## config.mk

```make
export PLATFORM = asap7
export DESIGN_NAME = alu_serial_ctrl
export DESIGN_NICKNAME = d
export VERILOG_FILES = /design/src/rtl/alu_pkg.sv /design/src/rtl/alu_1bit.sv /design/src/rtl/alu_serial_ctrl.sv
export SDC_FILE = /design/constraint.sdc
export NUM_CORES = 1
export LEC_CHECK = 0
export BUFFER_PORTS_ARGS = -buffer_cell BUFx4_ASAP7_75t_R
export CORE_ASPECT_RATIO = 0.8
export CORE_UTILIZATION = 40
export CORNER = TC
export DETAILED_ROUTE_END_ITERATION = 12
export HOLD_SLACK_MARGIN = 2.0
export PLACE_DENSITY_LB_ADDON = 0.08
export SETUP_SLACK_MARGIN = 10.0
export SYNTH_ARGS = -nofsm -noshare
export SYNTH_HDL_FRONTEND = slang
export SYNTH_SLANG_ARGS = --single-unit
```

## constraint.sdc

```tcl
# times in ps, capacitances in fF
create_clock -name clk -period 590 [get_ports clk]
set_clock_uncertainty 15 [all_clocks]
set_input_delay 29.5 -clock clk [delete_from_list [all_inputs] [get_ports clk]]
set_output_delay 29.5 -clock clk [all_outputs]
set_load 3 [all_outputs]
```

## src/rtl/alu_pkg.sv

```systemverilog
// Shared encodings for the bit-serial ALU: operation codes, controller states
// and a small operation-class helper.
package alu_pkg;

    typedef enum logic [1:0] {
        OP_AND = 2'b00,
        OP_OR  = 2'b01,
        OP_ADD = 2'b10,
        OP_SUB = 2'b11
    } alu_op_e;

    typedef enum logic [1:0] {
        ST_IDLE = 2'b00,
        ST_RUN  = 2'b01,
        ST_DONE = 2'b10
    } ser_state_e;

    function automatic logic is_arith(input alu_op_e op);
        return (op == OP_ADD) || (op == OP_SUB);
    endfunction

endpackage

```

## src/rtl/alu_1bit.sv

```systemverilog
// One-bit ALU slice: AND / OR / full-add / full-subtract on a single bit pair.
module alu_1bit
    import alu_pkg::*;
(
    input  logic    a,
    input  logic    b,
    input  logic    cin,
    input  alu_op_e op,
    output logic    z,
    output logic    cout
);

    // Per-bit result and carry for the selected operation
    always_comb begin
        z    = 1'b0;
        cout = 1'b0;
        case (op)
            OP_AND: begin
                z    = a & b;
                cout = 1'b0;
            end
            OP_OR: begin
                z    = a | b;
                cout = 1'b0;
            end
            OP_ADD: begin
                z    = a ^ b ^ cin;
                cout = (a & b) | (a & cin) | (b & cin);
            end
            OP_SUB: begin
                z    = a ^ ~b ^ cin;
                cout = (a & ~b) | (a & cin) | (~b & cin);
            end
            default: begin
                z    = 1'b0;
                cout = 1'b0;
            end
        endcase
    end

endmodule

```

## src/rtl/alu_serial_ctrl.sv

```systemverilog
// Bit-serial ALU controller: streams an operand pair LSB-first through one
// alu_1bit slice and returns the WIDTH-bit result on a valid/ready handshake.
module alu_serial_ctrl
    import alu_pkg::*;
#(
    parameter int WIDTH = 8
) (
    input  logic             clk,
    input  logic             rst,
    input  logic             in_valid,
    output logic             in_ready,
    input  logic [WIDTH-1:0] a,
    input  logic [WIDTH-1:0] b,
    input  logic [1:0]       s_op,
    input  logic             cin,
    output logic             out_valid,
    input  logic             out_ready,
    output logic [WIDTH-1:0] result,
    output logic             cout,
    output logic             busy
);

    localparam int              CNT_W    = $clog2(WIDTH);
    localparam logic [CNT_W-1:0] CNT_LAST = CNT_W'(WIDTH - 1);

    ser_state_e       state_q,  state_d;
    logic [WIDTH-1:0] a_sh_q,   a_sh_d;
    logic [WIDTH-1:0] b_sh_q,   b_sh_d;
    logic [WIDTH-1:0] res_sh_q, res_sh_d;
    logic             carry_q,  carry_d;
    logic [CNT_W-1:0] cnt_q,    cnt_d;
    alu_op_e          op_q,     op_d;

    alu_op_e          in_op_s;
    alu_op_e          slice_op_s;
    logic             slice_b_s;
    logic             slice_z_s;
    logic             slice_cout_s;

    // Subtraction runs as a + ~b + 1, so the slice always sees the ADD code for it
    always_comb begin
        in_op_s = alu_op_e'(s_op);
        if (op_q == OP_SUB) begin
            slice_op_s = OP_ADD;
            slice_b_s  = ~b_sh_q[0];
        end else begin
            slice_op_s = op_q;
            slice_b_s  = b_sh_q[0];
        end
    end

    alu_1bit u_slice (
        .a    (a_sh_q[0]),
        .b    (slice_b_s),
        .cin  (carry_q),
        .op   (slice_op_s),
        .z    (slice_z_s),
        .cout (slice_cout_s)
    );

    // Next-state and datapath update for the IDLE/RUN/DONE sequence
    always_comb begin
        state_d  = state_q;
        a_sh_d   = a_sh_q;
        b_sh_d   = b_sh_q;
        res_sh_d = res_sh_q;
        carry_d  = carry_q;
        cnt_d    = cnt_q;
        op_d     = op_q;
        case (state_q)
            ST_IDLE: begin
                if (in_valid) begin
                    a_sh_d  = a;
                    b_sh_d  = b;
                    op_d    = in_op_s;
                    cnt_d   = {CNT_W{1'b0}};
                    state_d = ST_RUN;
                    case (in_op_s)
                        OP_ADD:  carry_d = cin;
                        OP_SUB:  carry_d = 1'b1;
                        default: carry_d = 1'b0;
                    endcase
                end else begin
                    state_d = ST_IDLE;
                end
            end
            ST_RUN: begin
                res_sh_d = {slice_z_s, res_sh_q[WIDTH-1:1]};
                a_sh_d   = {1'b0, a_sh_q[WIDTH-1:1]};
                b_sh_d   = {1'b0, b_sh_q[WIDTH-1:1]};
                carry_d  = slice_cout_s;
                cnt_d    = cnt_q + CNT_W'(1);
                if (cnt_q == CNT_LAST) begin
                    state_d = ST_DONE;
                end else begin
                    state_d = ST_RUN;
                end
            end
            ST_DONE: begin
                if (out_ready) begin
                    state_d = ST_IDLE;
                end else begin
                    state_d = ST_DONE;
                end
            end
            default: begin
                state_d = ST_IDLE;
            end
        endcase
    end

    // State and datapath registers with synchronous reset
    always_ff @(posedge clk) begin
        if (rst) begin
            state_q  <= ST_IDLE;
            a_sh_q   <= {WIDTH{1'b0}};
            b_sh_q   <= {WIDTH{1'b0}};
            res_sh_q <= {WIDTH{1'b0}};
            carry_q  <= 1'b0;
            cnt_q    <= {CNT_W{1'b0}};
            op_q     <= OP_AND;
        end else begin
            state_q  <= state_d;
            a_sh_q   <= a_sh_d;
            b_sh_q   <= b_sh_d;
            res_sh_q <= res_sh_d;
            carry_q  <= carry_d;
            cnt_q    <= cnt_d;
            op_q     <= op_d;
        end
    end

    // Outputs decode only registered state, so no input reaches them combinationally
    always_comb begin
        in_ready  = (state_q == ST_IDLE);
        out_valid = (state_q == ST_DONE);
        busy      = (state_q == ST_RUN) || (state_q == ST_DONE);
        result    = res_sh_q;
        cout      = carry_q & is_arith(op_q);
    end

endmodule
```

==> results.yml, run 1 <==
global_routing:
  grt_pass1_wl_um: 752
  grt-ovfl-total: 0
  grt_pass1_vias: 1719
  grt_usage: 0.0628
  grt_max_degree: 29
place:
  dpl-instance-area_sq_um: 27.8
  place_congestion: 0.526
  portBuffers: 34
  placedCellCount: 267
  pre_cts_ws_ps: 242
  hpwl_um: 324
worst_setup_path:
  crit_fanout: 20
  critPathMaxStageDelay_ps: 118
  r2r_end: "a_sh_q[4]"
  r2r_start: "state_q[1]"
  r2r_cells: 4
  crit_required_ps: 614
  crit_buf_inv: 1
  crit_arrival_ps: 376
  crit_type: "flop to flop"
  crit_family: "compound AO/OA/AOI/OAI gates"
  rrSetupSlack_ps: 238
  crit_path_start_kind: "flop"
  cp-end-kind: "flop"
  crit_chain: "OAI21x1, BUFx3, NAND2x1, OA211x2"
  crit_slowest_cell: "DFFHQNx1"
routing:
  drt_first_pass_iters: 3
  drt_iter0_markers: 39
  vias: 1750
  wl_per_cell_um: 1.66
  m2Wirelength_um: 205
  viasPerCell: 6.27
  finalWirelength_um: 462
  dr_wl_m4_um: 37
  routed-wl-m3_um: 200
  drtAntennaViolNets: 0
  drc: 0
synthesis:
  synth_area_leaders: "DFFHQNx1, OA211x2, AO21x1"
  yosysTopAreaCellShare: 0.388
  synth_nets: 219
  yosysMostFrequentCell: "DFFHQNx1"
  ys_types: 25
  yosysWarnings: 1
  ys.flop_type: "DFFHQNx1"
  syn-cell-area_sq_um: 24.1
  ys_ff_latch: 32
  syn_area_per_cell_sq_um: 0.123
  syn_inst: 196
  ys_top_cells_by_count: "DFFHQNx1, INVx1, OA211x2, AO21x1, NAND2x1"
  yosysTopAreaCell: "DFFHQNx1"
  synthArstFlopShare: 0
  ys_seq_area_frac: 0.388
timing:
  whs_ps: 4.02
  setup_slack_ps: 238
  fmax_mhz: 2840
  rsz0062_at_grt: "no"
  setup_viol: 0
  maxSlewViolCount: 0
  min_period_over_period: 0.597
  finalHoldViolCount: 0
  fin_setup_tns_ps: 0
  worstMarginPinSlew_ps: 181
  finalCriticalPeriod_ps: 352
  relSlewSlack: 0.435
floorplan:
  ios: 35
  core_area_sq_um: 58.3
  die_h_um: 8.94
  initial_core_util: 0.413
  dieWidth_um: 10.7
  num_rows: 25
  dieArea_sq_um: 95.4
hold_path:
  hp-start: "rst"
  hold_depth: 4
  min_to: "state_q[0]"
  hp-class: "input port to flop"
power_and_ir_drop:
  leakage_nw: 24.9
  power.density_nw_per_um2: 4990
  ir_worst_vdd_v: 0.00104
  total_power_mw: 0.144
clock_tree:
  holdBufCountCts: 5
  cts_inserted_buffers: 5
  clkSinkCount: 32
  cts_setup_buffers: 0
  clkSlewWorstSetupHoldPaths_ps: 30
  clk_latency_ps: 50
  cts_buffer_depth: 2
  root_buffer: "BUFx2"
  tritoncts: "built"
  cts-resized-gates: 0
  cts_htree_levels: 2
flow_run:
  drv_cap: 0
cells_and_area:
  fin_area_sq_um: 28.8
  area_growth_pct: 19.6
  final_cells: 279
  fin_nets: 252
  final_core_util: 0.494
  layout-drive-gt1-share: 0.389
  antenna_cells: 0
outcome:
  status: "completed"
-- state kept, by name, indices dropped and copies added, names as in the netlist --
| register | flops |
|---|---|
| result | 8 |
| carry_q | 1 |
| b_sh_q | 8 |
| state_q | 2 |
| cnt_q | 3 |
| a_sh_q | 8 |
| op_q | 2 |
-- final cells by class --
class | count | area (sq um)
repair buffers | 41 | 4.01
fillers | 310 | 29.5
flip-flops and latches | 32 | 9.33
well taps | 50 | 1.46
inverters | 30 | 1.37
multi-input cells | 119 | 12.0
clock buffers | 7 | 0.598
-- cell families (layout without fill, tap and decap cells) --
family | after synthesis | count (layout) | synth area share
AND/OR/NAND/NOR | 52 | 52 | 0.190
flip-flops | 32 | 32 | 0.388
adder cells (fa/ha/maj) | 2 | 2 | 0.0109
XOR/XNOR | 4 | 4 | 0.0279
AO/OA/AOI/OAI | 61 | 61 | 0.271
buffers and inverters | 45 | 78 | 0.113
-- report_power, final --
group | total, mW | switching, mW | internal [mW]
clock | 0.0362 | 0.0213 | 0.0148
sequential | 0.0742 | 0.00447 | 0.0697
combinational | 0.0333 | 0.0144 | 0.0189
-- layer usage --
metal / vias up / GRT usage / part of all wire
M7: - / 0 / 0
M6: 0 / 0 / 0
M5: 0 / 0.0246 / 0.041
M4: 21 / 0.0250 / 0.080
M3: 83 / 0.116 / 0.43
M2: 920 / 0.143 / 0.44
M1: 726 / - / -
-- worst max path at each step --
stage                     startpoint        end  slack, ps  cells after the start
after global placement    state_q[1]  a_sh_q[2]        249                      4
after CTS                 state_q[1]  a_sh_q[4]        241                      4
after global routing      state_q[1]  a_sh_q[6]        223                      4
after floorplan           state_q[0]  a_sh_q[5]        368                      6
after detailed placement  state_q[1]  a_sh_q[4]        242                      4
final                     state_q[1]  a_sh_q[4]        238                      4
-- cells in the final DEF (no fill, tap or decap), drive strengths merged --
cell type  count
AND2           4
AND3          17
AND4           1
AO21          23
AO221          1
AO32           2
AOI21          2
AOI211         1
BUF           48
DFFHQN        32
INV           30
MAJ            2
NAND2         19
NOR2           1
OA21           1
OA211         26
OAI21          5
OR2            5
OR3            4
OR4            1
XNOR2          2
XOR2           2
-- worst register-to-register path, stage by stage, from the launching register on --
cell and delay, ps:
DFFHQNx1 118, OAI21x1 99, BUFx3 61, NAND2x1 21
OA211x2 28
(Power assumes the default switching activity.)
==> inputs of run 2 (changes only) <==
==> constraint.sdc (replaced) <==
# times in ps, capacitances in fF
create_clock -name clk -period 286 [get_ports clk]
set_clock_uncertainty 15 [all_clocks]
set_input_delay 14.3 -clock clk [delete_from_list [all_inputs] [get_ports clk]]
set_output_delay 14.3 -clock clk [all_outputs]
set_load 3 [all_outputs]
==> run 2 against run 1 <==
Net effect:
- total power increased by 130%
- die area unchanged
- sequential cell count unchanged
- sequential share of layout area decreased by 2.9 points
- design area increased by 10%
- cell count increased by 13%
- sequential power increased by 100%
- combinational power increased by 130%
- first-iteration DRC count increased by 36%
- register-to-register slack got worse by 200 ps
- routed wire length increased by 3.7%
- core utilization increased by 5.0 points
==> results.yml, run 2 (same netlist as run 1, synthesis figures left out) <==
cells_and_area:
  fin_area_sq_um: 31.7
  area_growth_pct: 31.7
  layout-drive-gt1-share: 0.473
  n_fill_cell: 321
  antenna_cells: 0
  final_core_util: 0.544
  mostFrequentLayoutCell: "BUFx2"
  layout_common_cells: "BUFx2, BUFx4, DFFHQNx1"
  fin_nets: 286
worst_setup_path:
  crit_fanout: 12
  crit_slowest_cell: "DFFHQNx2"
  crit_family: "flip-flops"
  crit_chain: "BUFx3, XOR2x2, BUFx4"
  crit_type: "flop to output port"
  critPathMaxStageDelay_ps: 73
  crit_required_ps: 257
  crit_arrival_ps: 223
  crit_start: "state_q[1]"
  crit_buf_inv: 2
  cp-end-kind: "output port"
  crit_path_start_kind: "flop"
  r2r_start: "state_q[0]"
clock_tree:
  cts_buffer_depth: 2
  cts_inserted_buffers: 5
  cts_htree_levels: 2
  root_buffer: "BUFx2"
  clkSinkCount: 32
  clk_latency_ps: 52
  clkSlewWorstSetupHoldPaths_ps: 32
  tritoncts: "built"
global_routing:
  grt_pass1_wl_um: 778
  grt-ovfl-total: 0
  grt_max_degree: 29
  grt_pass1_vias: 1802
  grt_usage: 0.0649
hold_path:
  hp-class: "input port to flop"
  hp-start: "b[7]"
power_and_ir_drop:
  share_comb_of_total_power: 0.233
  p_clk_frac: 0.304
  p_sw_mw: 0.0878
  power.density_nw_per_um2: 10400
  switching_share: 0.266
  leakage_nw: 28.7
  p_int_mw: 0.242
  ir_worst_vdd_v: 0.00309
  total_power_mw: 0.329
  pwr-share-seq: 0.463
timing:
  maxSlewViolCount: 0
  fin_setup_tns_ps: 0
  finalHoldViolCount: 0
  fmax_mhz: 3960
  setup_slack_ps: 33.2
  rsz0062_at_grt: "no"
  finalCriticalPeriod_ps: 253
  setup_viol: 0
  worstMarginPinSlew_ps: 158
  min_period_over_period: 0.884
  relSlewSlack: 0.505
floorplan:
  dieWidth_um: 10.7
  dieArea_sq_um: 95.4
  core_area_sq_um: 58.3
  ios: 35
  die_h_um: 8.94
  num_rows: 25
  initial_core_util: 0.413
routing:
  drt_first_pass_iters: 2
  drtAntennaViolNets: 0
  viasPerCell: 6.20
  vias: 1948
  wl_per_cell_um: 1.53
  drt_iter0_markers: 53
  drc: 0
  finalWirelength_um: 479
place:
  dpl-instance-area_sq_um: 28.4
  pre_cts_ws_ps: 41.4
  place_congestion: 0.536
  hpwl_um: 342
  portBuffers: 34
flow_run:
  drv_cap: 0
outcome:
  status: "completed"
==> run 2: per-stage QoR <==
stage | hold WS (ps) | std cells
after floorplan | -5.99 | 196
after global placement | 22.4 | 273
after detailed placement | 22.8 | 273
after CTS | 2.09 | 304
after global routing | 4.84 | 314
final | 8.55 | 314
==> run 2: worst register-to-register path, stage delays in order (launching register included) <==
cell	delay, ps
DFFHQNx1	71
INVx5	21
OAI21x1	21
BUFx3	43
AO32x1	40
AND2x2	20
==> run 2: what timing repair did <==
action	in CTS	in global routing
hold buffers	23	7
endpoints found under the setup margin	0	3
setup buffers	0	3
resized for setup	0	1
endpoints found under the hold margin	17	7
==> run 2: power groups by stage <==
| stage | clock network (mW) | logic [mW] | registers, mW |
|---|---|---|---|
| floorplan | 0 | 0.0555 | 0.155 |
| global placement | 0 | 0.0696 | 0.158 |
| detailed placement | 0 | 0.0702 | 0.158 |
| CTS | 0.101 | 0.0754 | 0.153 |
| global route | 0.105 | 0.0803 | 0.153 |
| finish | 0.100 | 0.0767 | 0.152 |
==> run 2: final cells by class <==
class | count | area, sq um | area share
repair buffers | 75 | 6.62 | 0.209
multi-input cells | 119 | 12.0 | 0.379
well taps | 50 | 1.46 | 0.0460
inverters | 30 | 1.37 | 0.0432
clock buffers | 8 | 0.889 | 0.0280
flip-flops and latches | 32 | 9.35 | 0.295
==> run 2: per-layer routing <==
metal,part of all wire,global-route usage,wire (um)
M2,0.44,0.145,211
M3,0.44,0.121,211
M4,0.077,0.0276,37
M5,0.038,0.0237,18
M6,0,0,0
M7,0,0,0
==> run 2: final timing paths <==
check | slack [ps] | end | depth (start not counted)
worst max-delay path | 33 | busy | 3
worst min-delay path | 9 | b_sh_q[7] | 4
worst max register to register | 42 | a_sh_q[7] | 5
worst min register to register | 52 | carry_q | 1
==> inputs of run 3 (changes only) <==
--- a/config.mk
+++ b/config.mk
@@ -11,7 +11,6 @@
 export CORNER = TC
 export DETAILED_ROUTE_END_ITERATION = 12
 export HOLD_SLACK_MARGIN = 2.0
-export PLACE_DENSITY_LB_ADDON = 0.08
 export SETUP_SLACK_MARGIN = 10.0
 export SYNTH_ARGS = -nofsm -noshare
 export SYNTH_HDL_FRONTEND = slang
==> run 3 against run 2 <==
Net effect:
- routed wire length is 1.9% lower
- design area is 1.5% lower
- maximum frequency is 2.6% lower
- combinational power is 0.5% lower
==> results.yml, run 3 (same netlist as run 1, synthesis figures left out) <==
power_and_ir_drop:
  leakage_nw: 27.9
  power.density_nw_per_um2: 9840
  ir_worst_vdd_v: 0.00217
worst_setup_path:
  crit_arrival_ps: 230
  crit_chain: "BUFx3, INVx1, AND2x2, BUFx4"
  crit_path_start_kind: "flop"
  r2r_end: "result[7]"
  rrSetupSlack_ps: 39
  crit_slowest_cell: "DFFHQNx1"
  r2r_start: "state_q[0]"
  crit_buf_inv: 3
  crit_type: "flop to output port"
  critPathMaxStageDelay_ps: 69
  crit_family: "buffers and inverters"
  r2r_cells: 5
  cp-end-kind: "output port"
  crit_fanout: 18
  crit_required_ps: 257
timing:
  min_period_over_period: 0.907
  maxSlewViolCount: 0
  rsz0062_at_grt: "no"
  fin_setup_tns_ps: 0
  relSlewSlack: 0.513
  whs_ps: 7.03
  finalHoldViolCount: 0
  worstMarginPinSlew_ps: 156
  setup_viol: 0
  fmax_mhz: 3850
  finalCriticalPeriod_ps: 260
routing:
  vias: 1874
  wl_per_cell_um: 1.52
  drc: 0
  drtAntennaViolNets: 0
  viasPerCell: 6.05
  finalWirelength_um: 470
  drt_first_pass_iters: 3
  drt_iter0_markers: 75
hold_path:
  hp-class: "input port to flop"
  hold_depth: 5
  hp-start: "out_ready"
  min_to: "state_q[1]"
floorplan:
  dieArea_sq_um: 95.4
  num_rows: 25
  die_h_um: 8.94
  core_area_sq_um: 58.3
  initial_core_util: 0.413
  dieWidth_um: 10.7
  ios: 35
outcome:
  status: "completed"
flow_run:
  drv_cap: 0
clock_tree:
  clkSlewWorstSetupHoldPaths_ps: 33
  root_buffer: "BUFx2"
  clkSinkCount: 32
  cts-resized-gates: 0
  cts_inserted_buffers: 5
  cts_buffer_depth: 2
  tritoncts: "built"
  clk_latency_ps: 52
  cts_htree_levels: 2
global_routing:
  grt_max_degree: 29
  grt_pass1_wl_um: 803
  grt-ovfl-total: 0
  grt_pass1_vias: 1885
  grt_usage: 0.0662
cells_and_area:
  layout_common_cells: "BUFx4, DFFHQNx1, BUFx2"
  layout-drive-gt1-share: 0.462
  mostFrequentLayoutCell: "BUFx4"
  area_growth_pct: 29.7
  antenna_cells: 0
  fin_nets: 282
place:
  place_congestion: 0.502
  hpwl_um: 337
  portBuffers: 34
-- run 3: final cells by class --
| cell class | count | area, sq um |
|---|---|---|
| clock buffers | 7 | 0.598 |
| flip-flops and latches | 32 | 9.33 |
| inverters | 30 | 1.37 |
| clock inverters | 1 | 0.0729 |
| fillers | 307 | 27.1 |
| multi-input cells | 119 | 12.0 |
| well taps | 50 | 1.46 |
| repair buffers | 71 | 6.37 |
-- run 3: worst reg2reg max path: stages, from the launching register on --
cell,delay (ps)
DFFHQNx1,72
INVx5,19
NAND2x1,40
BUFx6f,36
AO221x1,26
OA211x2,26
-- run 3: power breakdown --
part / internal, mW / switching (mW)
clock network: 0.0319 / 0.0467
registers: 0.144 / 0.00873
logic: 0.0444 / 0.0318
total: 0.220 / 0.0872
-- run 3: timing repair --
item                       in CTS  in global routing
setup endpoints to repair       0                  1
setup buffers                   0                  2
hold endpoints to repair       21                  2
hold buffers                   25                  2
-- run 3: per-stage QoR --
| step | utilization | instances | area [sq um] | power (mW) | setup slack (ps) |
|---|---|---|---|---|---|
| finish | 0.536 | 310 | 31.2 | 0.307 | 26.5 |
| global route | 0.536 | 310 | 31.2 | 0.317 | 16.6 |
| CTS | 0.530 | 306 | 30.9 | 0.308 | 17.2 |
| detailed placement | 0.487 | 273 | 28.4 | 0.229 | 42.7 |
| global placement | 0.487 | 273 | 28.4 | 0.228 | 46.6 |
| floorplan | - | 196 | 24.1 | 0.211 | 64.2 |
-- run 3: worst max-delay path by stage --
stage                endpoint  slack, ps  startpoint  cells after the start
floorplan           a_sh_q[5]         64  state_q[0]                      6
global placement    result[7]         47  state_q[0]                      5
detailed placement  result[7]         43  state_q[0]                      5
CTS                 out_valid         17  state_q[1]                      4
global route        out_valid         17  state_q[1]                      4
finish              out_valid         26  state_q[1]                      4
-- run 3: routing by layer --
layer | vias to the layer above | wire (um) | global-route usage
M1 | 785 | - | -
M2 | 959 | 182 | 0.144
M3 | 103 | 224 | 0.128
M4 | 27 | 43 | 0.0271
M5 | 0 | 19 | 0.0241
M6 | 0 | 0 | 0
M7 | - | 0 | 0
